## config.mk

```make
export PLATFORM = asap7
export DESIGN_NAME = vfpu_normround
export DESIGN_NICKNAME = d
export VERILOG_FILES = /design/src/rtl/vfpu_normround.sv
export SDC_FILE = /design/constraint.sdc
export NUM_CORES = 1
export LEC_CHECK = 0
export BUFFER_PORTS_ARGS = -buffer_cell BUFx2_ASAP7_75t_R
export CORE_MARGIN = 0.5
export CORE_UTILIZATION = 26
export CORNER = TC
export CTS_BUF_LIST = BUFx8_ASAP7_75t_R
export DETAILED_ROUTE_END_ITERATION = 10
export GPL_TIMING_DRIVEN = 1
export PLACE_DENSITY = 0.46
export SLEW_MARGIN = 20
export SYNTH_ARGS = -nofsm -noshare
export SYNTH_HDL_FRONTEND = slang
export SYNTH_SLANG_ARGS = --single-unit
```

## constraint.sdc

```tcl
# times in ps, capacitances in fF
create_clock -name clk_i -period 810 [get_ports clk_i]
set_input_delay 162 -clock clk_i [delete_from_list [all_inputs] [get_ports clk_i]]
set_output_delay 162 -clock clk_i [all_outputs]
set_load 1 [all_outputs]
```

## src/rtl/vfpu_normround.sv

```systemverilog
// Normalises a pre-norm vfpu result, rounds to nearest-even and packs binary32; iterative, one shift per cycle.
// Latency 4 + shift steps (zero: 2); starts while busy_o=1 are dropped, busy_o clears the cycle after done_o.
module vfpu_normround #(
   parameter int EXP_W     = 8,
   parameter int MANT_W    = 23,
   parameter int PN_EXP_W  = 10,
   parameter int PN_MANT_W = MANT_W + 5
) (
   input  logic                        clk_i,
   input  logic                        rst_ni,
   input  logic                        signPreNorm_i,
   input  logic signed [PN_EXP_W-1:0]  exponentPreNorm_i,
   input  logic [PN_MANT_W-1:0]        mantissaPreNorm_i,
   input  logic                        operandsReady_i,
   output logic                        busy_o,
   output logic                        done_o,
   output logic [EXP_W+MANT_W:0]       result_o,
   output logic                        overflow_o,
   output logic                        underflow_o,
   output logic                        inexact_o
);

   localparam int XW  = PN_EXP_W + 1;
   localparam int CB  = PN_MANT_W - 1;
   localparam int HB  = PN_MANT_W - 2;
   localparam logic signed [XW-1:0] EXP_ONE = XW'(1);
   localparam logic signed [XW-1:0] EXP_MAX = XW'((1 << EXP_W) - 1);

   typedef enum logic [2:0] {S_IDLE, S_NORM, S_ROUND, S_POST, S_PACK} state_e;

   state_e                   state_q, state_d;
   logic                     sign_q, sign_d;
   logic signed [XW-1:0]     exp_q, exp_d;
   logic [PN_MANT_W-1:0]     mant_q, mant_d;
   logic                     inx_q, inx_d;
   logic                     busy_q, busy_d;
   logic                     done_q, done_d;
   logic [EXP_W+MANT_W:0]    res_q, res_d;
   logic                     ovf_q, ovf_d;
   logic                     unf_q, unf_d;
   logic                     inexact_q, inexact_d;

   logic [PN_MANT_W-1:0]     mant_shr;
   logic                     round_inc;
   logic [EXP_W-1:0]         exp_field;

   always_comb begin
      state_d   = state_q;
      sign_d    = sign_q;
      exp_d     = exp_q;
      mant_d    = mant_q;
      inx_d     = inx_q;
      busy_d    = busy_q;
      done_d    = 1'b0;
      res_d     = res_q;
      ovf_d     = ovf_q;
      unf_d     = unf_q;
      inexact_d = inexact_q;
      exp_field = '0;
      // right shift keeps every discarded bit alive in the sticky position
      mant_shr  = {1'b0, mant_q[CB:2], mant_q[1] | mant_q[0]};
      round_inc = mant_q[2] & (mant_q[1] | mant_q[0] | mant_q[3]);

      case (state_q)
         S_IDLE: begin
            busy_d = 1'b0;
            if (operandsReady_i && !busy_q) begin
               sign_d  = signPreNorm_i;
               exp_d   = {exponentPreNorm_i[PN_EXP_W-1], exponentPreNorm_i};
               mant_d  = mantissaPreNorm_i;
               inx_d   = 1'b0;
               busy_d  = 1'b1;
               state_d = S_NORM;
            end
         end
         S_NORM: begin
            if (mant_q == '0) begin
               exp_d   = '0;
               state_d = S_PACK;
            end else if (mant_q[CB] || (exp_q < EXP_ONE)) begin
               mant_d = mant_shr;
               exp_d  = exp_q + EXP_ONE;
            end else if (!mant_q[HB] && (exp_q > EXP_ONE)) begin
               mant_d = {mant_q[PN_MANT_W-2:0], 1'b0};
               exp_d  = exp_q - EXP_ONE;
            end else begin
               state_d = S_ROUND;
            end
         end
         S_ROUND: begin
            mant_d  = mant_q + {{(PN_MANT_W-4){1'b0}}, round_inc, 3'b000};
            inx_d   = |mant_q[2:0];
            state_d = S_POST;
         end
         S_POST: begin
            if (mant_q[CB]) begin
               mant_d = mant_shr;
               exp_d  = exp_q + EXP_ONE;
            end
            state_d = S_PACK;
         end
         S_PACK: begin
            done_d  = 1'b1;
            state_d = S_IDLE;
            if (exp_q >= EXP_MAX) begin
               res_d     = {sign_q, {EXP_W{1'b1}}, {MANT_W{1'b0}}};
               ovf_d     = 1'b1;
               unf_d     = 1'b0;
               inexact_d = 1'b1;
            end else begin
               exp_field = mant_q[HB] ? exp_q[EXP_W-1:0] : '0;
               res_d     = {sign_q, exp_field, mant_q[HB-1:3]};
               ovf_d     = 1'b0;
               unf_d     = (exp_field == '0) & inx_q;
               inexact_d = inx_q;
            end
         end
         default: state_d = S_IDLE;
      endcase
   end

   always_ff @(posedge clk_i or negedge rst_ni) begin
      if (!rst_ni) begin
         state_q   <= S_IDLE;
         sign_q    <= 1'b0;
         exp_q     <= '0;
         mant_q    <= '0;
         inx_q     <= 1'b0;
         busy_q    <= 1'b0;
         done_q    <= 1'b0;
         res_q     <= '0;
         ovf_q     <= 1'b0;
         unf_q     <= 1'b0;
         inexact_q <= 1'b0;
      end else begin
         state_q   <= state_d;
         sign_q    <= sign_d;
         exp_q     <= exp_d;
         mant_q    <= mant_d;
         inx_q     <= inx_d;
         busy_q    <= busy_d;
         done_q    <= done_d;
         res_q     <= res_d;
         ovf_q     <= ovf_d;
         unf_q     <= unf_d;
         inexact_q <= inexact_d;
      end
   end

   assign busy_o      = busy_q;
   assign done_o      = done_q;
   assign result_o    = res_q;
   assign overflow_o  = ovf_q;
   assign underflow_o = unf_q;
   assign inexact_o   = inexact_q;

endmodule

```

==> results.md, run 1 <==
| Stage | Result | Reported |
|---|---|---|
| yosys | Number of library cell types mapped by synthesis | 36 |
| timing | Worst-margin pin slew | 200 ps |
| worst setup path | Slowest cell delay on critical path | 102 ps |
| layout | Number of diodes added for antenna fixing | 0 |
| power and ir drop | Pwr Density | 9800 nW/um2 |
| timing | Shortest clock period the worst path allows after layout | 561 ps |
| yosys | Main combinational cell family by area after synthesis | compound AO/OA/AOI/OAI gates |
| drt | Highest metal layer used by the detailed router | M5 |
| clocking | Clock Path Buffers | 2 |
| place | Area after detailed placement | 92.7 um2 |
| yosys | Async set or reset register ratio after synthesis | 100% |
| timing | Relative slew slack | 37.4% |
| place | Dpl ws | 257 ps |
| die | Full die area | 360 um2 |
| yosys | Post-synthesis sequential element count | 81 |
| global routing | Wire length of the first global-routing pass | 3480 um |
| timing | Worst Hold Margin | 56.1 ps |
| yosys | Most common flop cell mapped by yosys | DFFASRHQNx1_ASAP7_75t_R |
| layout | Total of fill cells in the finished design | 1560 |
| global routing | Number of global-route vias before repair | 5940 |
| clocking | Post-CTS setup-driven buffer insertion count | 0 |
| yosys | Post-synthesis compound-gate area fraction | 33.3% |
| place | Buffers added on ports | 78 |
| yosys | Synth Cell Area | 83.9 um2 |
| status | Run status | completed |
| power and ir drop | Worst-case vdd ir drop | 0.00210 V |
| drt | Count of antenna-violating nets left after detailed routing | 0 |
| timing | Clock skew after layout | 4.31 ps |
| yosys | Number of warnings printed during yosys synthesis | 1 |
| timing | Final Hold Fails | 0 |
| global routing | Total routing resource utilization after global routing | 7.75% |
| layout | Most frequent standard cell in the layout excluding fill and tap cells | INVx1_ASAP7_75t_R |
| drt | M4 routed wirelength | 175 um |
| drt | Number of DRC violations after detailed routing | 0 |
| die | Horiz. Die Dim | 19.0 um |
| timing | Number of setup violations in the final report | 0 |
| die | Placement row count | 66 |
| clocking | # H-tree levels | 3 |
| layout | Layout-stage area growth over the synthesis result | 13.1% |
| yosys | Area share of the largest cell type after synthesis | 36.6% |
| drt | First-pass detailed-route iteration total | 4 |
| worst setup path | Arrival time at the worst endpoint | 598 ps |
| timing | Setup repair after global routing missed its margin | false |
| clocking | CTS root buffer | BUFx8_ASAP7_75t_R |
| drt | Average wire length per cell after detail routing | 2.61 um |
| drt | Total vias in the final route | 6898 |
| layout | Leading cell types in the layout, fill and taps excluded | INVx1_ASAP7_75t_R (95), DFFASRHQNx1_ASAP7_75t_R (81), TIEHIx1_ASAP7_75t_R (81) |
| yosys | Sequential element share of the synthesized area | 36.6% |
| flow run | Max cap viols | 0 |
| clocking | Clk Latency, worst-skew pair | 56 ps |
| yosys | Basic-gate share of the synthesized area counting and, or, nand and nor cells | 19.1% |
| worst setup path | Startpoint types | register |
| timing | Minimum setup slack in the final design | 249 ps |
| worst setup path | Cells traversed along the worst timing path | INVx1, OR3x1, NOR2x1, AOI221x1, BUFx3, NAND2x1, OA22x2 |
| worst setup path | Kind of capture point of the worst setup path | register |
| worst setup path | Largest fanout on the critical path | 21 |
| layout | Post-route standard cell area excluding fillers | 94.9 um2 |
| die | Initial Util | 26.3% |
| timing | Period utilisation layout | 69.3% |
| timing | Setup TNS | 0 ps |
| yosys | Arithmetic-cell share of the synthesized area counting full adders, half adders and majority gates | 0% |
| die | Number of top-level pins | 79 |
| place | Routability Congestion | 0.589 |
| clocking | Post-cts gate resize count | 0 |
| drt | M3 WL | 1050 um |
| timing | Highest Clock Rate | 1780 MHz |
| drt | Starting DRC count in detailed routing | 332 |
| global routing | Pin count of the biggest net entering global routing | 53 |
| drt | Total wirelength of the detailed-routed design | 2330 um |
| global routing | Global route total overflow | 0 |
| timing | Number of max-slew violations in the final report | 0 |
| die | Core region area | 319 um2 |
| die | Die Span Y | 19.0 um |
| yosys | Syn Area/Cell | 0.131 um2 |
| worst setup path | Data required time at the worst endpoint | 847 ps |
| worst setup path | Cell with the largest stage delay on the worst path | DFFASRHQNx1_ASAP7_75t_R |
| worst setup path | Class of the most critical setup path | reg2reg |
| clocking | Clk slew on worst S/H paths | 18 ps |
| drt | Average vias per placed instance | 7.73 |
| drt | M2 Routed Length | 1060 um |
| clocking | Number of clock buffers inserted by TritonCTS | 9 |
| layout | Post-Layout Cell Count | 892 |
| clocking | Number of sinks driven by the clock tree | 81 |
| clocking | TritonCTS clock tree | done |
| yosys | Biggest area contributors in the synthesized netlist | DFFASRHQNx1_ASAP7_75t_R (37%), AO21x1_ASAP7_75t_R (6.3%), INVx1_ASAP7_75t_R (4.8%) |
| hold path | Class of the tightest hold or removal check | reg2reg |
| place | Placed cell count | 876 |
| place | Half-perimeter wire length of the detailed placement result | 1690 um |
| clocking | Hold buffer count at cts | 0 |
| layout | Share of post-route cells with drive strength above 1 | 26.2% |
| yosys | Xor-xnor portion of the synthesized cell area | 0.765% |
| yosys | Gate count of the mapped netlist | 640 |
| layout | Final net count | 797 |
| power and ir drop | Leak pwr | 0.0607 uW |
| yosys | Cell type contributing the most total cell area after synthesis | DFFASRHQNx1_ASAP7_75t_R |
## sequential cells by signal, summed over array words and instances, names as in the netlist
register and flops:
overflow_o 1, inexact_o 1, inx_q 1, exp_q 11, busy_o 1, result_o 32
sign_q 1, underflow_o 1, done_o 1, state_q 3, mant_q 28
## per-stage QoR
stage               total power, uW  util [%]
finish                          930      29.8
global placement                840      29.1
CTS                             931      29.8
floorplan                       765         -
global route                    967      29.8
detailed placement              839      29.1
## kinds of logic (layout without fill, tap and decap cells)
logic type	count (synthesis)	after routing
flip-flops	81	81
XOR/XNOR	4	4
AO/OA/AOI/OAI	231	231
other	1	81
buffers and inverters	150	190
AND/OR/NAND/NOR	173	173
## critical path: cells and delay by family, from the launching register on
kind            cells  cell delay [ps]
simple gates        3              261
flops               1              102
buf+inv             2               79
compound gates      2               93
## metal layers
metal,GRT usage (%),vias up
M2,21.1,3910
M1,-,2464
M3,14.0,462
M7,0,-
M5,1.59,0
M4,1.27,62
M6,0,0
## path summary, 6_finish.rpt
path                                               start                       end  slack, ps  cells after the start
worst max-delay path              state_q[2]$_DFFE_PN0P_    mant_q[22]$_DFFE_PN0P_        249                      7
worst min-delay path            result_o[13]$_DFFE_PN0P_  result_o[13]$_DFFE_PN0P_         56                      1
worst max register to register    state_q[2]$_DFFE_PN0P_    mant_q[22]$_DFFE_PN0P_        249                      7
worst min register to register  result_o[13]$_DFFE_PN0P_  result_o[13]$_DFFE_PN0P_         56                      1
max in group asynchronous                         rst_ni     inexact_o$_DFFE_PN0P_        542                      2
min in group asynchronous                         rst_ni     mant_q[9]$_DFFE_PN0P_        125                      1
## final cells by class
class	count	area [um2]	area share (%)
well taps	132	3.85	4.06
repair buffers	81	5.95	6.27
clock buffers	10	1.75	1.84
tie cells	81	3.54	3.73
clock inverters	6	0.423	0.446
multi-input cells	408	44.6	47.0
flip-flops and latches	81	30.7	32.4
inverters	93	4.07	4.29
## power breakdown
part | total, uW | internal [uW] | leakage [uW] | switching (uW)
registers | 272 | 191 | 0.0135 | 81.0
logic | 568 | 262 | 0.0444 | 306
clock network | 89.9 | 44.7 | 0.00282 | 45.2
total | 930 | 498 | 0.0607 | 432
## synthesized netlist by cell type, types with 8 or more instances
cell / n
NAND2x1_ASAP7_75t_R: 23
BUFx2_ASAP7_75t_R: 48
AO32x1_ASAP7_75t_R: 8
OAI22x1_ASAP7_75t_R: 13
OA21x2_ASAP7_75t_R: 27
AOI21x1_ASAP7_75t_R: 21
AO221x1_ASAP7_75t_R: 17
OA211x2_ASAP7_75t_R: 27
OR2x2_ASAP7_75t_R: 15
AOI221x1_ASAP7_75t_R: 9
AND2x2_ASAP7_75t_R: 18
OA222x2_ASAP7_75t_R: 8
NOR2x1_ASAP7_75t_R: 19
AO21x1_ASAP7_75t_R: 60
DFFASRHQNx1_ASAP7_75t_R: 81
AOI22x1_ASAP7_75t_R: 12
AO22x1_ASAP7_75t_R: 15
AND4x1_ASAP7_75t_R: 15
OR3x1_ASAP7_75t_R: 26
OR4x1_ASAP7_75t_R: 13
AND3x1_ASAP7_75t_R: 33
INVx1_ASAP7_75t_R: 93
No activity file was read; power rests on OpenSTA's default activity.
==> run 2: changes to the inputs <==
clock period = 565 ps   (was 810 ps; I/O delays follow)
==> run 2 against run 1 <==
  * Fmax up 25%
  * Via count down 1.4%
  * Critical endpoint is now mant_q[16]$_DFFE_PN0P_
  * Sequential power up 41%
  * Largest cell class unchanged
  * Flip-flop and latch count unchanged
  * Critical path depth unchanged
  * Core utilization up 0.20 points
  * Critical path type unchanged
==> results.md, run 2 (synthesis results as in run 1) <==
| Stage | Result | Reported |
|---|---|---|
| place | Placed cell count | 883 |
| worst setup path | Largest fanout on the critical path | 19 |
| hold path | Capture endpoint of the worst hold path | result_o[8]$_DFFE_PN0P_ |
| power and ir drop | Proportion of power drawn by flip-flops and latches | 28.7% |
| drt | Average wire length per cell after detail routing | 2.63 um |
| status | Run status | completed |
| worst setup path | Buffers plus inverters on the worst setup path | 1 |
| worst setup path | Cells on worst reg2reg path | 7 |
| timing | Highest Clock Rate | 2230 MHz |
| flow run | Max cap viols | 0 |
| place | Routability Congestion | 0.601 |
| layout | Register cell area after layout | 30.7 um2 |
| global routing | Number of global-route vias before repair | 5994 |
| layout | Post-Layout Cell Count | 899 |
| timing | Clock skew after layout | 3.75 ps |
| global routing | Total routing resource utilization after global routing | 7.97% |
| clocking | Clk Latency, worst-skew pair | 56 ps |
| drt | Total vias in the final route | 6798 |
| power and ir drop | Total power consumption of the routed design | 1340 uW |
| worst setup path | Class of the most critical setup path | reg2reg |
| layout | Final net count | 804 |
| die | Initial Util | 26.3% |
| power and ir drop | Internal power | 716 uW |
| die | Placement row count | 66 |
| die | Core region area | 319 um2 |
| clocking | Number of clock buffers inserted by TritonCTS | 9 |
| clocking | # H-tree levels | 3 |
| place | Buffers added on ports | 78 |
| place | Half-perimeter wire length of the detailed placement result | 1700 um |
| timing | Period utilisation layout | 79.3% |
| power and ir drop | Power dissipated by switching net loads | 625 uW |
| timing | Shortest clock period the worst path allows after layout | 448 ps |
| clocking | Clock Path Buffers | 2 |
| power and ir drop | Leak pwr | 0.0618 uW |
| power and ir drop | Clock network fraction of design power | 9.6% |
| timing | Final Hold Fails | 0 |
| global routing | Wire length of the first global-routing pass | 3520 um |
| die | Die Span Y | 19.0 um |
| clocking | Post-CTS setup-driven buffer insertion count | 0 |
| worst setup path | Data required time at the worst endpoint | 600 ps |
| die | Full die area | 360 um2 |
| power and ir drop | Logic pwr share | 61.7% |
| worst setup path | Worst reg2reg path startpoint | mant_q[27]$_DFFE_PN0P_ |
| power and ir drop | Pwr Density | 14000 nW/um2 |
| timing | Setup TNS | 0 ps |
| layout | Flip-flop count of the largest register, all copies and words added | 32 |
| layout | Layout-stage area growth over the synthesis result | 13.9% |
| clocking | Post-cts gate resize count | 0 |
| clocking | Hold buffer count at cts | 0 |
| layout | Number of diodes added for antenna fixing | 0 |
| worst setup path | Capture instance of the worst register-to-register path | mant_q[16]$_DFFE_PN0P_ |
| hold path | Cell depth of the worst hold path | 1 |
| clocking | TritonCTS clock tree | done |
| hold path | Origin of the worst min-delay path | result_o[8]$_DFFE_PN0P_ |
| worst setup path | Startpoint types | register |
| worst setup path | Reg2Reg Setup Slack | 117 ps |
| global routing | Global route total overflow | 0 |
| clocking | Clk slew on worst S/H paths | 18 ps |
| power and ir drop | Worst-case vdd ir drop | 0.00281 V |
| drt | First-pass detailed-route iteration total | 4 |
| timing | Number of setup violations in the final report | 0 |
| worst setup path | Cell with the largest stage delay on the worst path | DFFASRHQNx1_ASAP7_75t_R |
| layout | Share of post-route cells with drive strength above 1 | 27.0% |
| layout | Total of fill cells in the finished design | 1586 |
| drt | Average vias per placed instance | 7.56 |
| drt | Number of DRC violations after detailed routing | 0 |
| worst setup path | Critical path's most frequent cell | AO221x1_ASAP7_75t_R |
| die | Number of top-level pins | 79 |
| drt | Starting DRC count in detailed routing | 241 |
| hold path | Class of the tightest hold or removal check | reg2reg |
| clocking | CTS root buffer | BUFx8_ASAP7_75t_R |
| clocking | Number of sinks driven by the clock tree | 81 |
| timing | Relative slew slack | 27.4% |
| die | Horiz. Die Dim | 19.0 um |
| drt | Count of antenna-violating nets left after detailed routing | 0 |
| drt | Total wirelength of the detailed-routed design | 2370 um |
| worst setup path | Arrival time at the worst endpoint | 484 ps |
| timing | Worst-margin pin slew | 232 ps |
| power and ir drop | Switching fraction of total power | 46.6% |
| layout | Most frequent standard cell in the layout excluding fill and tap cells | INVx1_ASAP7_75t_R |
| layout | Multi-input combinational cell area | 44.6 um2 |
| worst setup path | Kind of capture point of the worst setup path | register |
| worst setup path | Cells traversed along the worst timing path | NAND2x1, AO31x2, NOR2x1, BUFx3, AO221x1, AO221x1, AOI21x1 |
| worst setup path | Kind of cell adding the most delay to the critical path | compound AO/OA/AOI/OAI gates |
| worst setup path | Slowest cell delay on critical path | 110 ps |
| layout | Leading cell types in the layout, fill and taps excluded | INVx1_ASAP7_75t_R (94), DFFASRHQNx1_ASAP7_75t_R (81), TIEHIx1_ASAP7_75t_R (81) |
| global routing | Pin count of the biggest net entering global routing | 46 |
| timing | Number of max-slew violations in the final report | 0 |
| timing | Setup repair after global routing missed its margin | false |
[run 2: cell count changes in the layout (fill, tap and decap cells not counted)]
cell,change
BUFx3_ASAP7_75t_R,+6
BUFx8_ASAP7_75t_R,-1
INVx4_ASAP7_75t_R,+3
INVx5_ASAP7_75t_R,-2
INVx3_ASAP7_75t_R,+1
INVx6_ASAP7_75t_R,+1
BUFx6f_ASAP7_75t_R,+1
INVx2_ASAP7_75t_R,-1
INVx1_ASAP7_75t_R,-1
[run 2: per-layer routing]
| metal | routed length (um) | GRT usage, % | vias up |
|---|---|---|---|
| M1 | - | - | 2478 |
| M2 | 1060 | 20.8 | 3864 |
| M3 | 1080 | 14.6 | 396 |
| M4 | 178 | 1.46 | 60 |
| M5 | 52 | 2.14 | 0 |
| M6 | 0 | 0 | 0 |
| M7 | 0 | 0 | - |
[run 2: worst max path at each step]
| stage | from | end | slack (ps) | cells after the start |
|---|---|---|---|---|
| final | mant_q[27]$_DFFE_PN0P_ | mant_q[16]$_DFFE_PN0P_ | 117 | 7 |
| after CTS | mant_q[27]$_DFFE_PN0P_ | mant_q[23]$_DFFE_PN0P_ | 122 | 7 |
| after detailed placement | mant_q[27]$_DFFE_PN0P_ | mant_q[23]$_DFFE_PN0P_ | 120 | 7 |
| after global routing | mant_q[27]$_DFFE_PN0P_ | mant_q[19]$_DFFE_PN0P_ | 105 | 7 |
| after global placement | mant_q[27]$_DFFE_PN0P_ | mant_q[19]$_DFFE_PN0P_ | 124 | 7 |
| after floorplan | exp_q[5]$_DFFE_PN0P_ | mant_q[25]$_DFFE_PN0P_ | 210 | 9 |
[run 2: power by group through the flow]
stage / Sequential [uW] / Clock [uW] / Combinational, uW
3_5_place_dp: 388 / 0 / 825
3_3_place_gp: 389 / 0 / 829
2_1_floorplan: 330 / 0 / 767
6_report: 384 / 128 / 828
4_1_cts: 384 / 132 / 828
5_1_grt: 391 / 137 / 869
[run 2: through the flow]
stage               utilization (%)  cell area, um2  setup slack, ps  hold WS, ps
floorplan                         -            87.4              210         54.8
global placement               29.3            93.4              124         58.2
detailed placement             29.3            93.4              120         57.8
CTS                            30.0            95.5              122         57.4
global route                   30.0            95.5              105         60.1
finish                         30.0            95.5              117         56.4
[run 2: cell type report]
| cell class | instances | share of cell area [%] |
|---|---|---|
| multi-input cells | 408 | 46.7 |
| flip-flops and latches | 81 | 32.1 |
| repair buffers | 88 | 6.93 |
| inverters | 93 | 4.26 |
| well taps | 132 | 4.03 |
| tie cells | 81 | 3.71 |
| clock buffers | 9 | 1.65 |
| clock inverters | 7 | 0.595 |
[run 2: worst register-to-register path: stages (launching register included)]
cell,delay (ps)
DFFASRHQNx1_ASAP7_75t_R,110
NAND2x1_ASAP7_75t_R,53
AO31x2_ASAP7_75t_R,66
NOR2x1_ASAP7_75t_R,29
BUFx3_ASAP7_75t_R,43
AO221x1_ASAP7_75t_R,66
AO221x1_ASAP7_75t_R,49
AOI21x1_ASAP7_75t_R,13
==> run 3: changes to the inputs <==
clock period = 450 ps   (was 565 ps; I/O delays follow)
==> run 3 against run 2 <==
  * Non-clock buffer count rose by 32
  * Wire length rose by 1.1%
  * Hold slack got worse by 11 ps
  * Cell count rose by 3.4%
  * Global-route usage rose by 0.10 points
  * Count of clock-buffer cells in the layout did not move
  * Sequential share of layout area fell by 0.85 points
  * Final area rose by 2.7%
  * Clock skew rose by 0.67 ps
  * Largest power group unchanged
  * Highest routed layer unchanged
==> results.md, run 3 (synthesis results as in run 1) <==
| Stage | Result | Reported |
|---|---|---|
| status | Run status | completed |
| timing | Highest Clock Rate | 2500 MHz |
| drt | M4 routed wirelength | 191 um |
| timing | Setup TNS | 0 ps |
| layout | Multi-input combinational cell area | 44.6 um2 |
| worst setup path | Kind of capture point of the worst setup path | register |
| timing | Setup repair after global routing missed its margin | false |
| layout | Final net count | 836 |
| layout | Fraction of the core area covered by cells at the end of the flow | 30.8% |
| clocking | Number of clock buffers inserted by TritonCTS | 9 |
| clocking | CTS root buffer | BUFx8_ASAP7_75t_R |
| timing | Period utilisation layout | 89.0% |
| global routing | Global route total overflow | 0 |
| clocking | Clk Latency, worst-skew pair | 57 ps |
| worst setup path | Largest fanout on the critical path | 12 |
| layout | Leading cell types in the layout, fill and taps excluded | INVx1_ASAP7_75t_R (93), DFFASRHQNx1_ASAP7_75t_R (81), TIEHIx1_ASAP7_75t_R (81) |
| power and ir drop | Leak pwr | 0.0655 uW |
| worst setup path | Class of the most critical setup path | reg2reg |
| worst setup path | Data required time at the worst endpoint | 500 ps |
| drt | M2 Routed Length | 1070 um |
| clocking | Clock Path Buffers | 2 |
| drt | Average vias per placed instance | 7.58 |
| global routing | Total routing resource utilization after global routing | 8.07% |
| place | Half-perimeter wire length of the detailed placement result | 1770 um |
| timing | Final Hold Fails | 0 |
| layout | Share of post-route cells with drive strength above 1 | 29.9% |
| drt | Total vias in the final route | 7048 |
| clocking | Clk slew on worst S/H paths | 19 ps |
| timing | Worst-margin pin slew | 141 ps |
| drt | Starting DRC count in detailed routing | 167 |
| place | Area after detailed placement | 96.1 um2 |
| clocking | Post-CTS setup-driven buffer insertion count | 0 |
| drt | Average wire length per cell after detail routing | 2.57 um |
| global routing | Number of global-route vias before repair | 6246 |
| worst setup path | Arrival time at the worst endpoint | 450 ps |
| timing | Number of max-slew violations in the final report | 0 |
| layout | Most frequent standard cell in the layout excluding fill and tap cells | INVx1_ASAP7_75t_R |
| layout | Layout-stage area growth over the synthesis result | 17.0% |
| layout | Total of fill cells in the finished design | 1566 |
| drt | Highest metal layer used by the detailed router | M5 |
| clocking | Number of sinks driven by the clock tree | 81 |
| global routing | Pin count of the biggest net entering global routing | 37 |
| layout | Post-Layout Cell Count | 930 |
| clocking | Hold buffer count at cts | 0 |
| die | Full die area | 360 um2 |
| timing | Relative slew slack | 56.0% |
| place | Routability Congestion | 0.580 |
| flow run | Max cap viols | 0 |
| drt | Total wirelength of the detailed-routed design | 2390 um |
| timing | Clock skew after layout | 4.42 ps |
| die | Horiz. Die Dim | 19.0 um |
| clocking | Post-cts gate resize count | 0 |
| place | Buffers added on ports | 78 |
| clocking | TritonCTS clock tree | done |
| timing | Shortest clock period the worst path allows after layout | 400 ps |
| power and ir drop | Pwr Density | 17700 nW/um2 |
| drt | First-pass detailed-route iteration total | 4 |
| worst setup path | Startpoint types | register |
| die | Die Span Y | 19.0 um |
| drt | Count of antenna-violating nets left after detailed routing | 0 |
| place | Placed cell count | 915 |
| die | Placement row count | 66 |
| drt | M3 WL | 1080 um |
| timing | Number of setup violations in the final report | 0 |
| die | Initial Util | 26.3% |
| clocking | # H-tree levels | 3 |
| layout | Flip-flop count of the largest register, all copies and words added | 32 |
| die | Core region area | 319 um2 |
| layout | Post-route standard cell area excluding fillers | 98.1 um2 |
| drt | Number of DRC violations after detailed routing | 0 |
| layout | Number of diodes added for antenna fixing | 0 |
| worst setup path | Reg2Reg Setup Slack | 50 ps |
| hold path | Class of the tightest hold or removal check | in2async |
| die | Number of top-level pins | 79 |
| layout | Register cell area after layout | 30.7 um2 |
| global routing | Wire length of the first global-routing pass | 3580 um |
| power and ir drop | Worst-case vdd ir drop | 0.00376 V |
[run 3: changes by cell type in the layout (fill, tap and decap cells not counted), sizes merged]
cell,previous run,this run
BUF,97,129
INV,100,99
[run 3: cell type report]
class | count | share of cell area, %
multi-input combinational | 408 | 45.5
sequential | 81 | 31.3
timing repair buffer | 120 | 9.54
inverter | 93 | 4.15
tap | 132 | 3.92
tie | 81 | 3.61
clock buffer | 9 | 1.60
clock inverter | 6 | 0.431
[run 3: through the flow]
| step | hold WS [ps] | total power, uW | setup WS, ps |
|---|---|---|---|
| final | 45.8 | 1730 | 49.6 |
| after global routing | 47.1 | 1800 | 33.3 |
| after CTS | 47.4 | 1730 | 53.9 |
| after detailed placement | 57.3 | 1580 | 55.3 |
| after global placement | 57.6 | 1580 | 62.0 |
| after floorplan | 54.8 | 1380 | 94.8 |
[run 3: worst max-delay path, stage by stage, from the launching register on]
cell and delay (ps):
DFFASRHQNx1_ASAP7_75t_R 78, AND4x1_ASAP7_75t_R 38, AND5x1_ASAP7_75t_R 52, AND3x1_ASAP7_75t_R 41, AOI221x1_ASAP7_75t_R 56, NAND2x1_ASAP7_75t_R 52, BUFx3_ASAP7_75t_R 46, OAI22x1_ASAP7_75t_R 20
[run 3: path summary, 6_finish.rpt]
path / startpoint / end / cells after the start
max: mant_q[9]$_DFFE_PN0P_ / mant_q[7]$_DFFE_PN0P_ / 7
min: rst_ni / mant_q[7]$_DFFE_PN0P_ / 1
max reg2reg: mant_q[9]$_DFFE_PN0P_ / mant_q[7]$_DFFE_PN0P_ / 7
min reg2reg: result_o[8]$_DFFE_PN0P_ / result_o[8]$_DFFE_PN0P_ / 1
max in group asynchronous: rst_ni / result_o[22]$_DFFE_PN0P_ / 2
min in group clk_i: signPreNorm_i / sign_q$_DFFE_PN0P_ / 2
[run 3: metal layers]
| layer | vias to the layer above | track usage (%) |
|---|---|---|
| M5 | 0 | 1.78 |
| M3 | 424 | 14.7 |
| M6 | 0 | 0 |
| M2 | 4020 | 21.0 |
| M1 | 2541 | - |
| M7 | - | 0 |
| M4 | 63 | 2.11 |
[run 3: where the power goes]
part	total, uW	leakage (uW)	internal, uW	switching (uW)
Combinational	1150	0.0494	523	629
Clock	155	0.00258	72.8	82.3
Sequential	425	0.0135	344	81.5
Total	1730	0.0655	939	793
